===== config.mk =====
export PLATFORM = ihp-sg13g2
export DESIGN_NAME = xadc_drp_scanner
export DESIGN_NICKNAME = d
export VERILOG_FILES = /design/src/rtl/xadc_drp_scanner.sv
export SDC_FILE = /design/constraint.sdc
export NUM_CORES = 1
export LEC_CHECK = 0
export ABC_CLOCK_PERIOD_IN_PS = 5710
export BUFFER_PORTS_ARGS = -buffer_cell sg13g2_buf_2
export CAP_MARGIN = 10
export CORE_MARGIN = 22
export CORE_UTILIZATION = 50
export CTS_CLUSTER_SIZE = 5
export DETAILED_ROUTE_END_ITERATION = 8
export GPL_TIMING_DRIVEN = 1
export PLACE_DENSITY = 0.81
export SYNTH_ARGS = -nofsm -noshare
export SYNTH_HDL_FRONTEND = slang
export SYNTH_SLANG_ARGS = --single-unit

===== constraint.sdc =====
create_clock -name clk -period 5.71 [get_ports clk]
set_clock_uncertainty 0.2 [all_clocks]
set_input_delay 0.571 -clock clk [delete_from_list [all_inputs] [get_ports clk]]
set_output_delay 0.571 -clock clk [all_outputs]
set_load 0.01 [all_outputs]

===== src/rtl/xadc_drp_scanner.sv =====
// XADC DRP read sequencer: scans NUM_CH status addresses per trigger, averages over 2^AVG_LOG2 scans.
// States: STARTUP power-up wait | IDLE armed | ISSUE den pulse | WAIT_RDY capture/timeout | NEXT advance | ENDSCAN emit
module xadc_drp_scanner #(
  parameter int                  NUM_CH         = 2,
  parameter logic [7*NUM_CH-1:0] ADDR_LIST      = {7'h1F, 7'h00},
  parameter int                  STARTUP_CYCLES = 1_000_000,
  parameter int                  TIMEOUT_CYCLES = 255,
  parameter int                  AVG_LOG2       = 0,
  localparam int                 CH_W           = (NUM_CH > 1) ? $clog2(NUM_CH) : 1
) (
  input  logic                  clk,
  input  logic                  reset,
  input  logic                  trig_mode,
  input  logic                  start,
  input  logic                  eoc,
  output logic [6:0]            drp_daddr,
  output logic                  drp_den,
  output logic                  drp_dwe,
  output logic [15:0]           drp_di,
  input  logic                  drp_drdy,
  input  logic [15:0]           drp_do,
  output logic [15:0]           sample_data,
  output logic [CH_W-1:0]       sample_ch,
  output logic                  sample_valid,
  output logic [16*NUM_CH-1:0]  all_data,
  output logic                  scan_done,
  output logic                  timeout_err,
  output logic                  busy
);

  localparam int ACC_W = 16 + AVG_LOG2;
  localparam int SC_W  = (AVG_LOG2 > 0) ? AVG_LOG2 : 1;
  localparam int SU_W  = $clog2(STARTUP_CYCLES + 1);
  localparam int TO_W  = $clog2(TIMEOUT_CYCLES + 1);
  localparam logic [CH_W-1:0] LAST_CH   = CH_W'(NUM_CH - 1);
  localparam logic [SC_W-1:0] SCAN_LAST = SC_W'((1 << AVG_LOG2) - 1);
  localparam logic [SU_W-1:0] SU_LAST   = SU_W'(STARTUP_CYCLES - 1);
  localparam logic [TO_W-1:0] TO_LOAD   = TO_W'(TIMEOUT_CYCLES - 1);

  typedef enum logic [2:0] {
    ST_STARTUP, ST_IDLE, ST_ISSUE, ST_WAIT_RDY, ST_NEXT, ST_ENDSCAN
  } state_t;

  state_t            state;
  logic [SU_W-1:0]   su_cnt;
  logic [TO_W-1:0]   to_cnt;
  logic [SC_W-1:0]   scan_cnt;
  logic [CH_W-1:0]   ch_idx;
  logic              emitting;
  logic              emit_more;
  logic [ACC_W-1:0]  acc [NUM_CH];
  logic [6:0]        addr_tab [NUM_CH];
  logic [CH_W-1:0]   emit_ch;
  logic              do_emit;
  logic              last_ch;
  logic              scan_wrap;

  always_comb begin
    for (int i = 0; i < NUM_CH; i++) addr_tab[i] = ADDR_LIST[7*i +: 7];
  end

  assign last_ch   = (ch_idx == LAST_CH);
  assign scan_wrap = (scan_cnt == SCAN_LAST);
  // Channel 0 is emitted on entry to ENDSCAN so the first result leaves with no extra cycle.
  assign emit_ch   = (state == ST_ENDSCAN) ? ch_idx : '0;
  assign do_emit   = ((state == ST_NEXT) && last_ch && scan_wrap) ||
                     ((state == ST_ENDSCAN) && emitting && emit_more);

  assign drp_dwe = 1'b0;
  assign drp_di  = '0;
  assign busy    = (state != ST_IDLE);

  always_ff @(posedge clk) begin
    if (reset) begin
      state        <= ST_STARTUP;
      su_cnt       <= '0;
      to_cnt       <= '0;
      scan_cnt     <= '0;
      ch_idx       <= '0;
      emitting     <= 1'b0;
      emit_more    <= 1'b0;
      drp_daddr    <= '0;
      drp_den      <= 1'b0;
      sample_data  <= '0;
      sample_ch    <= '0;
      sample_valid <= 1'b0;
      all_data     <= '0;
      scan_done    <= 1'b0;
      timeout_err  <= 1'b0;
      for (int i = 0; i < NUM_CH; i++) acc[i] <= '0;
    end else begin
      drp_den      <= 1'b0;
      sample_valid <= 1'b0;
      scan_done    <= 1'b0;
      case (state)
        ST_STARTUP: begin
          if (su_cnt == SU_LAST) state <= ST_IDLE;
          else su_cnt <= su_cnt + 1'b1;
        end
        ST_IDLE: begin
          if (trig_mode ? start : eoc) begin
            ch_idx    <= '0;
            drp_daddr <= addr_tab[0];
            drp_den   <= 1'b1;
            to_cnt    <= TO_LOAD;
            state     <= ST_ISSUE;
          end
        end
        ST_ISSUE: begin
          if (to_cnt != '0) to_cnt <= to_cnt - 1'b1;
          state <= ST_WAIT_RDY;
        end
        ST_WAIT_RDY: begin
          if (drp_drdy) begin
            acc[ch_idx] <= acc[ch_idx] + ACC_W'(drp_do);
            state       <= ST_NEXT;
          end else if (to_cnt == '0) begin
            timeout_err <= 1'b1;
            scan_cnt    <= '0;
            for (int i = 0; i < NUM_CH; i++) acc[i] <= '0;
            state       <= ST_IDLE;
          end else begin
            to_cnt <= to_cnt - 1'b1;
          end
        end
        ST_NEXT: begin
          if (last_ch) begin
            scan_cnt  <= scan_wrap ? '0 : scan_cnt + 1'b1;
            emitting  <= scan_wrap;
            emit_more <= scan_wrap && (NUM_CH > 1);
            ch_idx    <= (NUM_CH > 1) ? CH_W'(1) : '0;
            state     <= ST_ENDSCAN;
          end else begin
            ch_idx    <= ch_idx + 1'b1;
            drp_daddr <= addr_tab[ch_idx + 1'b1];
            drp_den   <= 1'b1;
            to_cnt    <= TO_LOAD;
            state     <= ST_ISSUE;
          end
        end
        ST_ENDSCAN: begin
          if (!emitting) begin
            state <= ST_IDLE;
          end else if (emit_more) begin
            if (last_ch) emit_more <= 1'b0;
            else ch_idx <= ch_idx + 1'b1;
          end else begin
            emitting  <= 1'b0;
            scan_done <= 1'b1;
            state     <= ST_IDLE;
          end
        end
        default: state <= ST_IDLE;
      endcase

      if (do_emit) begin
        sample_valid                   <= 1'b1;
        sample_ch                      <= emit_ch;
        sample_data                    <= 16'(acc[emit_ch] >> AVG_LOG2);
        all_data[16*int'(emit_ch) +: 16] <= 16'(acc[emit_ch] >> AVG_LOG2);
        acc[emit_ch]                   <= '0;
      end
    end
  end

endmodule


==> qor.csv, run 1 <==
metric,value,unit
most common cell in the synthesized netlist,sg13g2_dfrbpq_1,
io pins,100,
Tap Count,0,
most used flip-flop cell after synthesis,sg13g2_dfrbpq_1,
Final setup violation count,0,
total power density per cell area,161.5,mW/mm²
RSZ-0062 raised after global routing,no,
total wire length after detailed routing,22950,µm
violated checks,fanout limit,
data required time of the worst path,5.73,ns
DRC violation total after the first TritonRoute iteration,289,
cell at the slowest stage of the critical path,sg13g2_buf_1,
arrival time reported for the critical path endpoint,2.69,ns
Ys Warns,1,
vias per cell,5.579,
routed length per placed instance,23.32,µm
clk sink count,121,
Worst Setup End Kind,register,
number of library cell types mapped by synthesis,36,
classification of the worst-slack hold path,reg2reg,
number of H-tree levels,5,
1st-pass router iterations,4,
DR DRC count,0,
initial cell density of the core,50.51,%
cells along the critical path,buf_1 > buf_1 > mux2_1 > nor2_1 > nor2_1 > a221oi_1 > nor2_1 > a221oi_1 > nand2_1 > nand2_1 > nand2_2 > xnor2_1 > o21ai_1,
post-synth top area share,51.18,%
first-pass GRT wire length,36270,µm
number of global-route vias before repair,5501,
die boundary height,196.2,µm
clock-pin transition on the worst setup and hold timing paths,0.02,ns
Startpoint Class,register,
Metal2 Routed Length,12980,µm
Metal2 demand-to-capacity share in global routing,21.66,%
number of buffers inserted by hold repair at cts,0,
cell seen most often among critical-path stages,sg13g2_nor2_1,
DPL Wire Length,17530,µm
final worst-path setup slack,3.042,ns
global placer's final weighted congestion,0.5346,
Die Wd,196.2,µm
Static Leakage,611.7,nW
clock network fraction of design power,49.0,%
number of storage elements in the synthesis netlist,121,
Metal3 layer wire length in the routed design,9291,µm
number of pins exceeding their max-slew limit in the final report,0,
Worst path max stage delay,0.26,ns
kind of cell adding the most delay to the critical path,simple AND/OR/NAND/NOR gates,
overall fraction of global-route tracks in use,8.106,%
Final Net Count,1001,
highest-utilization routing layer at the global route stage,Metal2,
achievable frequency,374.9,MHz
cell area after technology mapping,0.01158,mm²
internal power,1.998,mW
GRT Metal4 Usage,0,%
Slew Limit Headroom,85.06,%
via count,5490,
core area,0.02293,mm²
mean instance size in the synthesized netlist,15.72,µm²
worst-margin pin slew,0.3747,ns
switching share of power,15.27,%
Max-Cap Viols,0,
number of antenna violations at the first check in global routing,0,
maximum VDD drop,0.001222,V
outcome,"finished, violations left",
number of clock buffers inserted by TritonCTS,49,
Congestion Overflow GR,0,
top area cells in the synthesized netlist,"sg13g2_dfrbpq_1 (51%), sg13g2_nand2_1 (7.0%), sg13g2_a21oi_1 (5.1%)",
ranking of synthesized cells by instance count,"sg13g2_dfrbpq_1 (121), sg13g2_nand2_1 (112), sg13g2_nor2_1 (81)",
proportion of layout cells with a drive suffix above 1,13.82,%
sequential area share after synthesis,51.18,%
post-cts repair resize count,0,
net switching power,0.3603,mW
buffers plus inverters on the worst setup path,2,
final sum of negative setup slack,0,ns
clock insertion delay at the later pin of the skew report,0.38,ns
clock tree from TritonCTS,done,
cell type with the highest aggregate area in the netlist,sg13g2_dfrbpq_1,
maximum buffer depth of the clock tree,3,
maximum number of pins on one net before global-route repair,17,
Metal4 routed wirelength,666,µm
crit path time final,2.668,ns
Crit Path Category,reg2reg,
placement row count,40,
number of I/O port buffers,80,
pins over their fanout limit,1,
fraction of power consumed by sequential logic,48.9,%
Crit Path Max Fanout,8,
crit share post-route,46.72,%
full die area,0.03850,mm²
final antenna-violating net count,0,
Global Route Metal3 Usage,11.89,%
total count of hold-check failures in the final report,0,
"worst slack, placed",3.113,ns
Diodes inserted,0,
Area Growth Syn to Fin,26.07,%
Combinational Power Share,2.1,%
number of cells produced by synthesis,737,
Clock Tree Root,sg13g2_buf_8,
Setup Buffers After CTS,0,
-- path summary, 6_finish.rpt --
check | start | end | slack [ns] | depth (start not counted)
max | register | acc[1][14] | 3.04 | 13
min | all_data[5] | all_data[5] | 0.09 | 2
max reg2reg | register | acc[1][14] | 3.04 | 13
min reg2reg | all_data[5] | all_data[5] | 0.09 | 2
-- power by group through the flow --
stage | Combinational, mW | Clock [mW] | Sequential (mW)
2_1_floorplan | 0.0343 | 0 | 1.16
3_3_place_gp | 0.0448 | 0 | 1.16
3_5_place_dp | 0.0457 | 0 | 1.16
4_1_cts | 0.0461 | 1.17 | 1.15
5_1_grt | 0.0551 | 1.21 | 1.15
6_report | 0.0489 | 1.16 | 1.15
-- layout make-up --
type | count | area, µm²
Fill cell | 1152 | 8332
Inverter | 33 | 179.6
Multi-Input combinational cell | 517 | 4942
Clock buffer | 49 | 1504
Timing Repair Buffer | 117 | 994.3
Tie cell | 140 | 1016
Clock inverter | 7 | 38.10
Sequential cell | 121 | 5928
-- sequential cells by signal, indices dropped and copies added, names as in the netlist, named ones only --
signal / cells
acc: 32
to_cnt: 8
state: 3
sample_ch: 1
sample_data: 16
ch_idx: 1
drp_den: 1
su_cnt: 20
all_data: 32
emit_more: 1
drp_daddr: 1
sample_valid: 1
emitting: 1
timeout_err: 1
scan_done: 1
-- placed cells by master (no fill, tap or decap), drive strengths merged, types with 20 or more instances in the layout --
| cell | netlist | layout |
|---|---|---|
| inv | 33 | 40 |
| nor2 | 83 | 83 |
| xnor2 | 29 | 29 |
| buf | 64 | 166 |
| dfrbpq | 121 | 121 |
| a22oi | 20 | 20 |
| o21ai | 65 | 65 |
| tiehi | 1 | 121 |
| a21oi | 65 | 65 |
| nor3 | 23 | 23 |
| nand2 | 114 | 114 |
-- routing by layer --
metal   share of wire [%]  vias to the layer above
Metal5              0.013                        -
Metal4                2.9                        2
Metal3                 40                      131
Metal2                 57                     2451
Metal1                  -                     2906
-- stage by stage --
step / total power [mW] / utilization [%] / cells / area, µm² / hold WS (ns)
finish: 2.359 / 63.67 / 984 / 14600 / 0.08747
global route: 2.416 / 63.67 / 984 / 14600 / 0.09296
CTS: 2.366 / 63.67 / 984 / 14600 / 0.08943
detailed placement: 1.208 / 56.95 / 928 / 13060 / 0.08117
global placement: 1.207 / 56.95 / 928 / 13060 / 0.07704
floorplan: 1.196 / - / 875 / 12580 / 0.07221
-- cell families after synthesis --
logic type,after synthesis,synth area share [%]
multiplexers,18,2.820
AO/OA/AOI/OAI,163,13.58
XOR/XNOR,44,5.514
buffers and inverters,97,6.031
other,2,0.1253
AND/OR/NAND/NOR,292,20.76
flip-flops,121,51.18
-- worst min-delay path, cell delays in order, from the launching register on --
cell and delay [ns]:
sg13g2_dfrbpq_1 0.17, sg13g2_inv_1 0.03, sg13g2_a21oi_1 0.05
Note: power is estimated with default switching activity, not from simulation.
==> run 2: changes to the inputs <==
Settings changed: ABC_CLOCK_PERIOD_IN_PS 5710 to 2650.
Clock period 5.71 ns to 2.65 ns, I/O delays scaled along.
==> run 2 against run 1 <==
Against the previous run:
- the run still ends with fanout limit unresolved
- hold slack worse by 0.058 ns
- final area increased by 0.38%
- via count hardly changed
- fmax rose by 13%
- cell count is 0.41% higher
- global-route usage down 0.12 points
- register-to-register slack worse by 2.7 ns
==> qor.csv, run 2 (synthesized netlist as in run 1, its figures left out) <==
metric,value,unit,change
outcome,"finished, violations left",,unchanged
violated checks,fanout limit,,unchanged
slack of the worst reg-to-reg path,0.29,ns,was 3.04 ns
Metal3 layer wire length in the routed design,9387,µm,was 9291 µm
Static Leakage,605.9,nW,was 611.7 nW
DRC violation total after the first TritonRoute iteration,322,,was 289
clock-pin transition on the worst setup and hold timing paths,0.02,ns,about the same
maximum VDD drop,0.006724,V,was 0.001222 V
Worst Setup End Kind,register,,unchanged
final sum of negative setup slack,0,ns,unchanged
Diodes inserted,0,,unchanged
clk sink count,121,,unchanged
Slew Limit Headroom,85.42,%,was 85.06%
number of global-route vias before repair,5365,,was 5501
buffers plus inverters on the worst setup path,1,,was 2
endpoint of the most critical register-to-register path,acc[0][13],,was acc[1][14]
number of antenna violations at the first check in global routing,0,,unchanged
cell at the slowest stage of the critical path,sg13g2_dfrbpq_1,,was sg13g2_buf_1
final design utilization,63.92,%,was 63.67%
Congestion Overflow GR,0,,unchanged
Worst path max stage delay,0.24,ns,was 0.26 ns
number of pins exceeding their max-slew limit in the final report,0,,unchanged
routed length per placed instance,23.21,µm,was 23.32 µm
Metal2 Routed Length,12860,µm,was 12980 µm
number of clock buffers inserted by TritonCTS,49,,unchanged
maximum number of pins on one net before global-route repair,17,,unchanged
total wire length after detailed routing,22930,µm,was 22950 µm
1st-pass router iterations,4,,unchanged
full die area,0.03850,mm²,unchanged
final antenna-violating net count,0,,unchanged
pins over their fanout limit,1,,unchanged
cell seen most often among critical-path stages,sg13g2_o21ai_1,,was sg13g2_nor2_1
clock insertion delay at the later pin of the skew report,0.38,ns,about the same
count of filler cells inserted in the layout,1162,,was 1152
number of H-tree levels,5,,unchanged
Max-Cap Viols,0,,unchanged
DR DRC count,0,,unchanged
data required time of the worst path,2.67,ns,was 5.73 ns
proportion of layout cells with a drive suffix above 1,13.77,%,was 13.82%
crit path time final,2.357,ns,was 2.668 ns
Die Wd,196.2,µm,unchanged
total power density per cell area,347.5,mW/mm²,was 161.5 mW/mm²
RSZ-0062 raised after global routing,no,,unchanged
Final Net Count,1005,,was 1001
DPL Wire Length,17510,µm,was 17530 µm
Crit Path Max Fanout,6,,was 8
hold path startpoint,drp_do[0],,was all_data[5]
global placer's final weighted congestion,0.5338,,was 0.5346
die boundary height,196.2,µm,unchanged
kind of cell adding the most delay to the critical path,compound AO/OA/AOI/OAI gates,,was simple AND/OR/NAND/NOR gates
number of I/O port buffers,80,,unchanged
vias per cell,5.554,,was 5.579
Worst Hold Path Cells,4,,was 2
placement row count,40,,unchanged
highest-count cells in the layout ignoring fill and taps,"sg13g2_dfrbpq_1 (121), sg13g2_tiehi (121), sg13g2_nand2_1 (112)",,unchanged
maximum buffer depth of the clock tree,3,,unchanged
post-cts repair resize count,0,,unchanged
cells along the critical path,buf_1 > mux2_1 > or2_1 > o21ai_1 > a22oi_1 > a21o_1 > a221oi_1 > nand2_1 > a21oi_1 > o21ai_1 > xnor2_1 > o21ai_1,,was buf_1 > buf_1 > mux2_1 > nor2_1 > nor2_1 > a221oi_1 > nor2_1 > a221oi_1 > nand2_1 > nand2_1 > nand2_2 > xnor2_1 > o21ai_1
Tap Count,0,,unchanged
first-pass GRT wire length,35470,µm,was 36270 µm
hold-critical path endpoint,acc[0][0],,was all_data[5]
via count,5487,,was 5490
Regs by FF count,"acc: 32 flops, all_data: 32 flops, su_cnt: 20 flops",,unchanged
Worst Reg-to-Reg Cells,12,,was 13
arrival time reported for the critical path endpoint,2.38,ns,was 2.69 ns
Startpoint Class,register,,unchanged
total count of hold-check failures in the final report,0,,unchanged
worst-margin pin slew,0.3655,ns,was 0.3747 ns
clock tree from TritonCTS,done,,unchanged
io pins,100,,unchanged
initial cell density of the core,50.51,%,unchanged
Area Growth Syn to Fin,26.55,%,was 26.07%
crit share post-route,88.95,%,was 46.72%
Setup Buffers After CTS,0,,unchanged
Clock Tree Root,sg13g2_buf_8,,unchanged
Crit Path Category,reg2reg,,unchanged
core area,0.02293,mm²,unchanged
Metal4 routed wirelength,685,µm,was 666 µm
classification of the worst-slack hold path,in2reg,,was reg2reg
Final setup violation count,0,,unchanged
achievable frequency,424.3,MHz,was 374.9 MHz
overall fraction of global-route tracks in use,7.985,%,was 8.106%
run 2: cell count changes in the layout (fill, tap and decap cells not counted):
cell,previous run,this run
sg13g2_buf_1,37,38
sg13g2_dlygate4sd3_1,0,3
run 2: area by class of cell:
type	count	area, µm²	share of cell area (%)
timing repair buffer	121	1051	7.167
clock inverter	7	38.10	0.2599
sequential	121	5928	40.44
tie	140	1016	6.932
inverter	33	179.6	1.225
multi-input combinational	517	4942	33.72
clock buffer	49	1504	10.26
run 2: worst register-to-register path, stage by stage (launching register included):
cell	delay [ns]
sg13g2_dfrbpq_1	0.24
sg13g2_buf_1	0.18
sg13g2_mux2_1	0.25
sg13g2_or2_1	0.14
sg13g2_o21ai_1	0.09
sg13g2_a22oi_1	0.14
sg13g2_a21o_1	0.21
sg13g2_a221oi_1	0.17
sg13g2_nand2_1	0.13
sg13g2_a21oi_1	0.14
sg13g2_o21ai_1	0.09
sg13g2_xnor2_1	0.12
sg13g2_o21ai_1	0.11
run 2: report_power, final:
part	switching, mW	total [mW]	internal, mW
Sequential	0.00312	2.49	2.48
Combinational	0.0758	0.107	0.0308
Clock	0.707	2.50	1.79
run 2: metrics by stage:
step	setup slack (ns)	area, µm²	hold WS [ns]	power [mW]	instances
global route	0.05978	14660	0.01075	5.218	988
floorplan	0.5362	12580	0.07221	2.577	875
global placement	0.4290	13070	0.07868	2.600	929
finish	0.2929	14660	0.02919	5.094	988
CTS	0.2930	14640	0.001759	5.101	987
detailed placement	0.3491	13070	0.08203	2.602	929
run 2: how the worst max path moves through the flow:
| stage | start | to | slack (ns) | cells past startpoint |
|---|---|---|---|---|
| after floorplan | su_cnt[1] | su_cnt[18] | 0.54 | 14 |
| after global placement | register | acc[0][15] | 0.43 | 12 |
| after detailed placement | register | acc[0][15] | 0.35 | 12 |
| after CTS | register | acc[0][13] | 0.29 | 12 |
| after global routing | register | acc[0][13] | 0.06 | 12 |
| final | register | acc[0][13] | 0.29 | 12 |
run 2: layer usage:
layer	track usage, %	share of wire [%]	up-vias
Metal1	-	-	2909
Metal2	20.96	56	2437
Metal3	11.93	41	141
Metal4	0.09243	3.0	0
Metal5	0	0	-
run 2: timing repair:
item	4_1_cts	5_1_grt
endpoints found under the setup margin	0	0
hold buffers	2	1
hold endpoints to repair	2	2
==> run 3: changes to the inputs <==
Settings changed: CORE_MARGIN 22 to 35.
==> run 3 against run 2 <==
Against the previous run:
- the run still ends with fanout limit unresolved
- largest cell class unchanged
- final area barely moved
- sequential share of layout area hardly changed
- first-iteration DRC count shrank 40%
- total power shrank 0.12%
- highest routed layer unchanged
- cell count decreased by 0.10%
- worst setup slack better by 0.0081 ns
- global-route usage down 1.5 points
- routed wire length increased by 5.7%
==> qor.csv, run 3 (synthesized netlist as in run 1, its figures left out) <==
metric,value,unit,change
outcome,"finished, violations left",,unchanged
violated checks,fanout limit,,unchanged
Area Growth Syn to Fin,26.53,%,was 26.55%
Worst Hold Path Cells,4,,unchanged
final design utilization,65.34,%,was 63.92%
clk sink count,121,,unchanged
PnR Total Power,5.087,mW,was 5.094 mW
Slew Limit Headroom,83.19,%,was 85.42%
Tap Count,0,,unchanged
proportion of layout cells with a drive suffix above 1,14.08,%,was 13.77%
Post-Layout Inst Area,0.01466,mm²,about the same
DR DRC count,0,,unchanged
Worst Reg-to-Reg Cells,12,,unchanged
placement row count,39,,was 40
maximum buffer depth of the clock tree,3,,unchanged
number of antenna violations at the first check in global routing,0,,unchanged
Regs by FF count,"acc: 32 flops, all_data: 32 flops, su_cnt: 20 flops",,unchanged
arrival time reported for the critical path endpoint,2.37,ns,was 2.38 ns
global placer's final weighted congestion,0.5349,,was 0.5338
Max-Cap Viols,0,,unchanged
Crit Path Max Fanout,8,,was 6
maximum VDD drop,0.005927,V,was 0.006724 V
Setup Buffers After CTS,0,,unchanged
Clock Tree Root,sg13g2_buf_8,,unchanged
area post-placement,0.01307,mm²,about the same
number of I/O port buffers,80,,unchanged
highest-count cells in the layout ignoring fill and taps,"sg13g2_dfrbpq_1 (121), sg13g2_tiehi (121), sg13g2_nand2_1 (112)",,unchanged
final antenna-violating net count,0,,unchanged
RSZ-0062 raised after global routing,no,,unchanged
Final Net Count,1004,,was 1005
slack of the worst reg-to-reg path,0.30,ns,was 0.29 ns
overall fraction of global-route tracks in use,6.534,%,was 7.985%
via count,5533,,was 5487
Static Leakage,577.5,nW,was 605.9 nW
routed length per placed instance,24.55,µm,was 23.21 µm
die boundary height,222.2,µm,was 196.2 µm
number of pins exceeding their max-slew limit in the final report,0,,unchanged
number of global-route vias before repair,5486,,was 5365
clock insertion delay at the later pin of the skew report,0.37,ns,was 0.38 ns
1st-pass router iterations,5,,was 4
vias per cell,5.606,,was 5.554
achievable frequency,425.7,MHz,was 424.3 MHz
Startpoint Class,register,,unchanged
worst-margin pin slew,0.4215,ns,was 0.3655 ns
Crit Path Category,reg2reg,,unchanged
total power density per cell area,347.1,mW/mm²,was 347.5 mW/mm²
full die area,0.04938,mm²,was 0.03850 mm²
DPL Wire Length,18790,µm,was 17510 µm
io pins,100,,unchanged
core area,0.02243,mm²,was 0.02293 mm²
initial cell density of the core,51.64,%,was 50.51%
clock-pin transition on the worst setup and hold timing paths,0.02,ns,about the same
data required time of the worst path,2.68,ns,was 2.67 ns
Die Wd,222.2,µm,was 196.2 µm
maximum number of pins on one net before global-route repair,17,,unchanged
crit share post-route,88.64,%,was 88.95%
total count of hold-check failures in the final report,0,,unchanged
total wire length after detailed routing,24230,µm,was 22930 µm
clock tree from TritonCTS,done,,unchanged
first-pass GRT wire length,36800,µm,was 35470 µm
number of H-tree levels,5,,unchanged
final sum of negative setup slack,0,ns,unchanged
Worst Setup End Kind,register,,unchanged
Diodes inserted,0,,unchanged
classification of the worst-slack hold path,in2reg,,unchanged
DRC violation total after the first TritonRoute iteration,194,,was 322
pins over their fanout limit,1,,unchanged
crit path time final,2.349,ns,was 2.357 ns
Congestion Overflow GR,0,,unchanged
Final setup violation count,0,,unchanged
number of clock buffers inserted by TritonCTS,49,,unchanged
[run 3: per-stage QoR]
stage / worst slack (ns) / instances / hold slack (ns)
6_report: 0.3010 / 987 / 0.02072
5_1_grt: 0.08857 / 987 / 0.02136
4_1_cts: 0.3071 / 987 / 0.005545
3_5_place_dp: 0.3611 / 928 / 0.07870
3_3_place_gp: 0.4289 / 928 / 0.07739
2_1_floorplan: 0.5362 / 875 / 0.07221
[run 3: routing by layer]
metal,wire length [µm],vias to the layer above,global-route usage [%]
Metal2,13120,2486,16.84
Metal1,-,2908,-
Metal3,10230,139,10.00
Metal5,0,-,0
Metal4,883,0,0
[run 3: repair_timing]
action | in CTS | in global routing
hold buffers | 3 | 0
endpoints found under the hold margin | 2 | 0
setup endpoints to repair | 0 | 0
gates resized for setup | 0 | 0
[run 3: final timing paths]
path	from	to
max	register	acc[0][8]
min	drp_drdy	timeout_err
max reg2reg	register	acc[0][8]
min reg2reg	all_data[0]	all_data[0]
[run 3: final cells by class]
type,count,area (µm²)
Fill cell,1095,7775
Timing Repair Buffer,120,1049
Tie cell,140,1016
Sequential cell,121,5928
Clock inverter,7,38.10
Multi-Input combinational cell,517,4942
Clock buffer,49,1504
Inverter,33,179.6
[run 3: power by group]
part	total (mW)	switching (mW)	internal (mW)
logic	0.107	0.0766	0.0305
clock network	2.49	0.701	1.79
registers	2.49	0.00319	2.48
[run 3: critical path: stages (launching register included)]
cell             delay, ns
sg13g2_dfrbpq_1       0.30
sg13g2_buf_1          0.15
sg13g2_nand3_1        0.09
sg13g2_o21ai_1        0.06
sg13g2_a22oi_1        0.17
sg13g2_a22oi_1        0.24
sg13g2_a21o_1         0.24
sg13g2_a21o_1         0.17
sg13g2_nand3_1        0.10
sg13g2_a21oi_1        0.15
sg13g2_xor2_1         0.16
sg13g2_nand2_1        0.09
sg13g2_o21ai_1        0.10
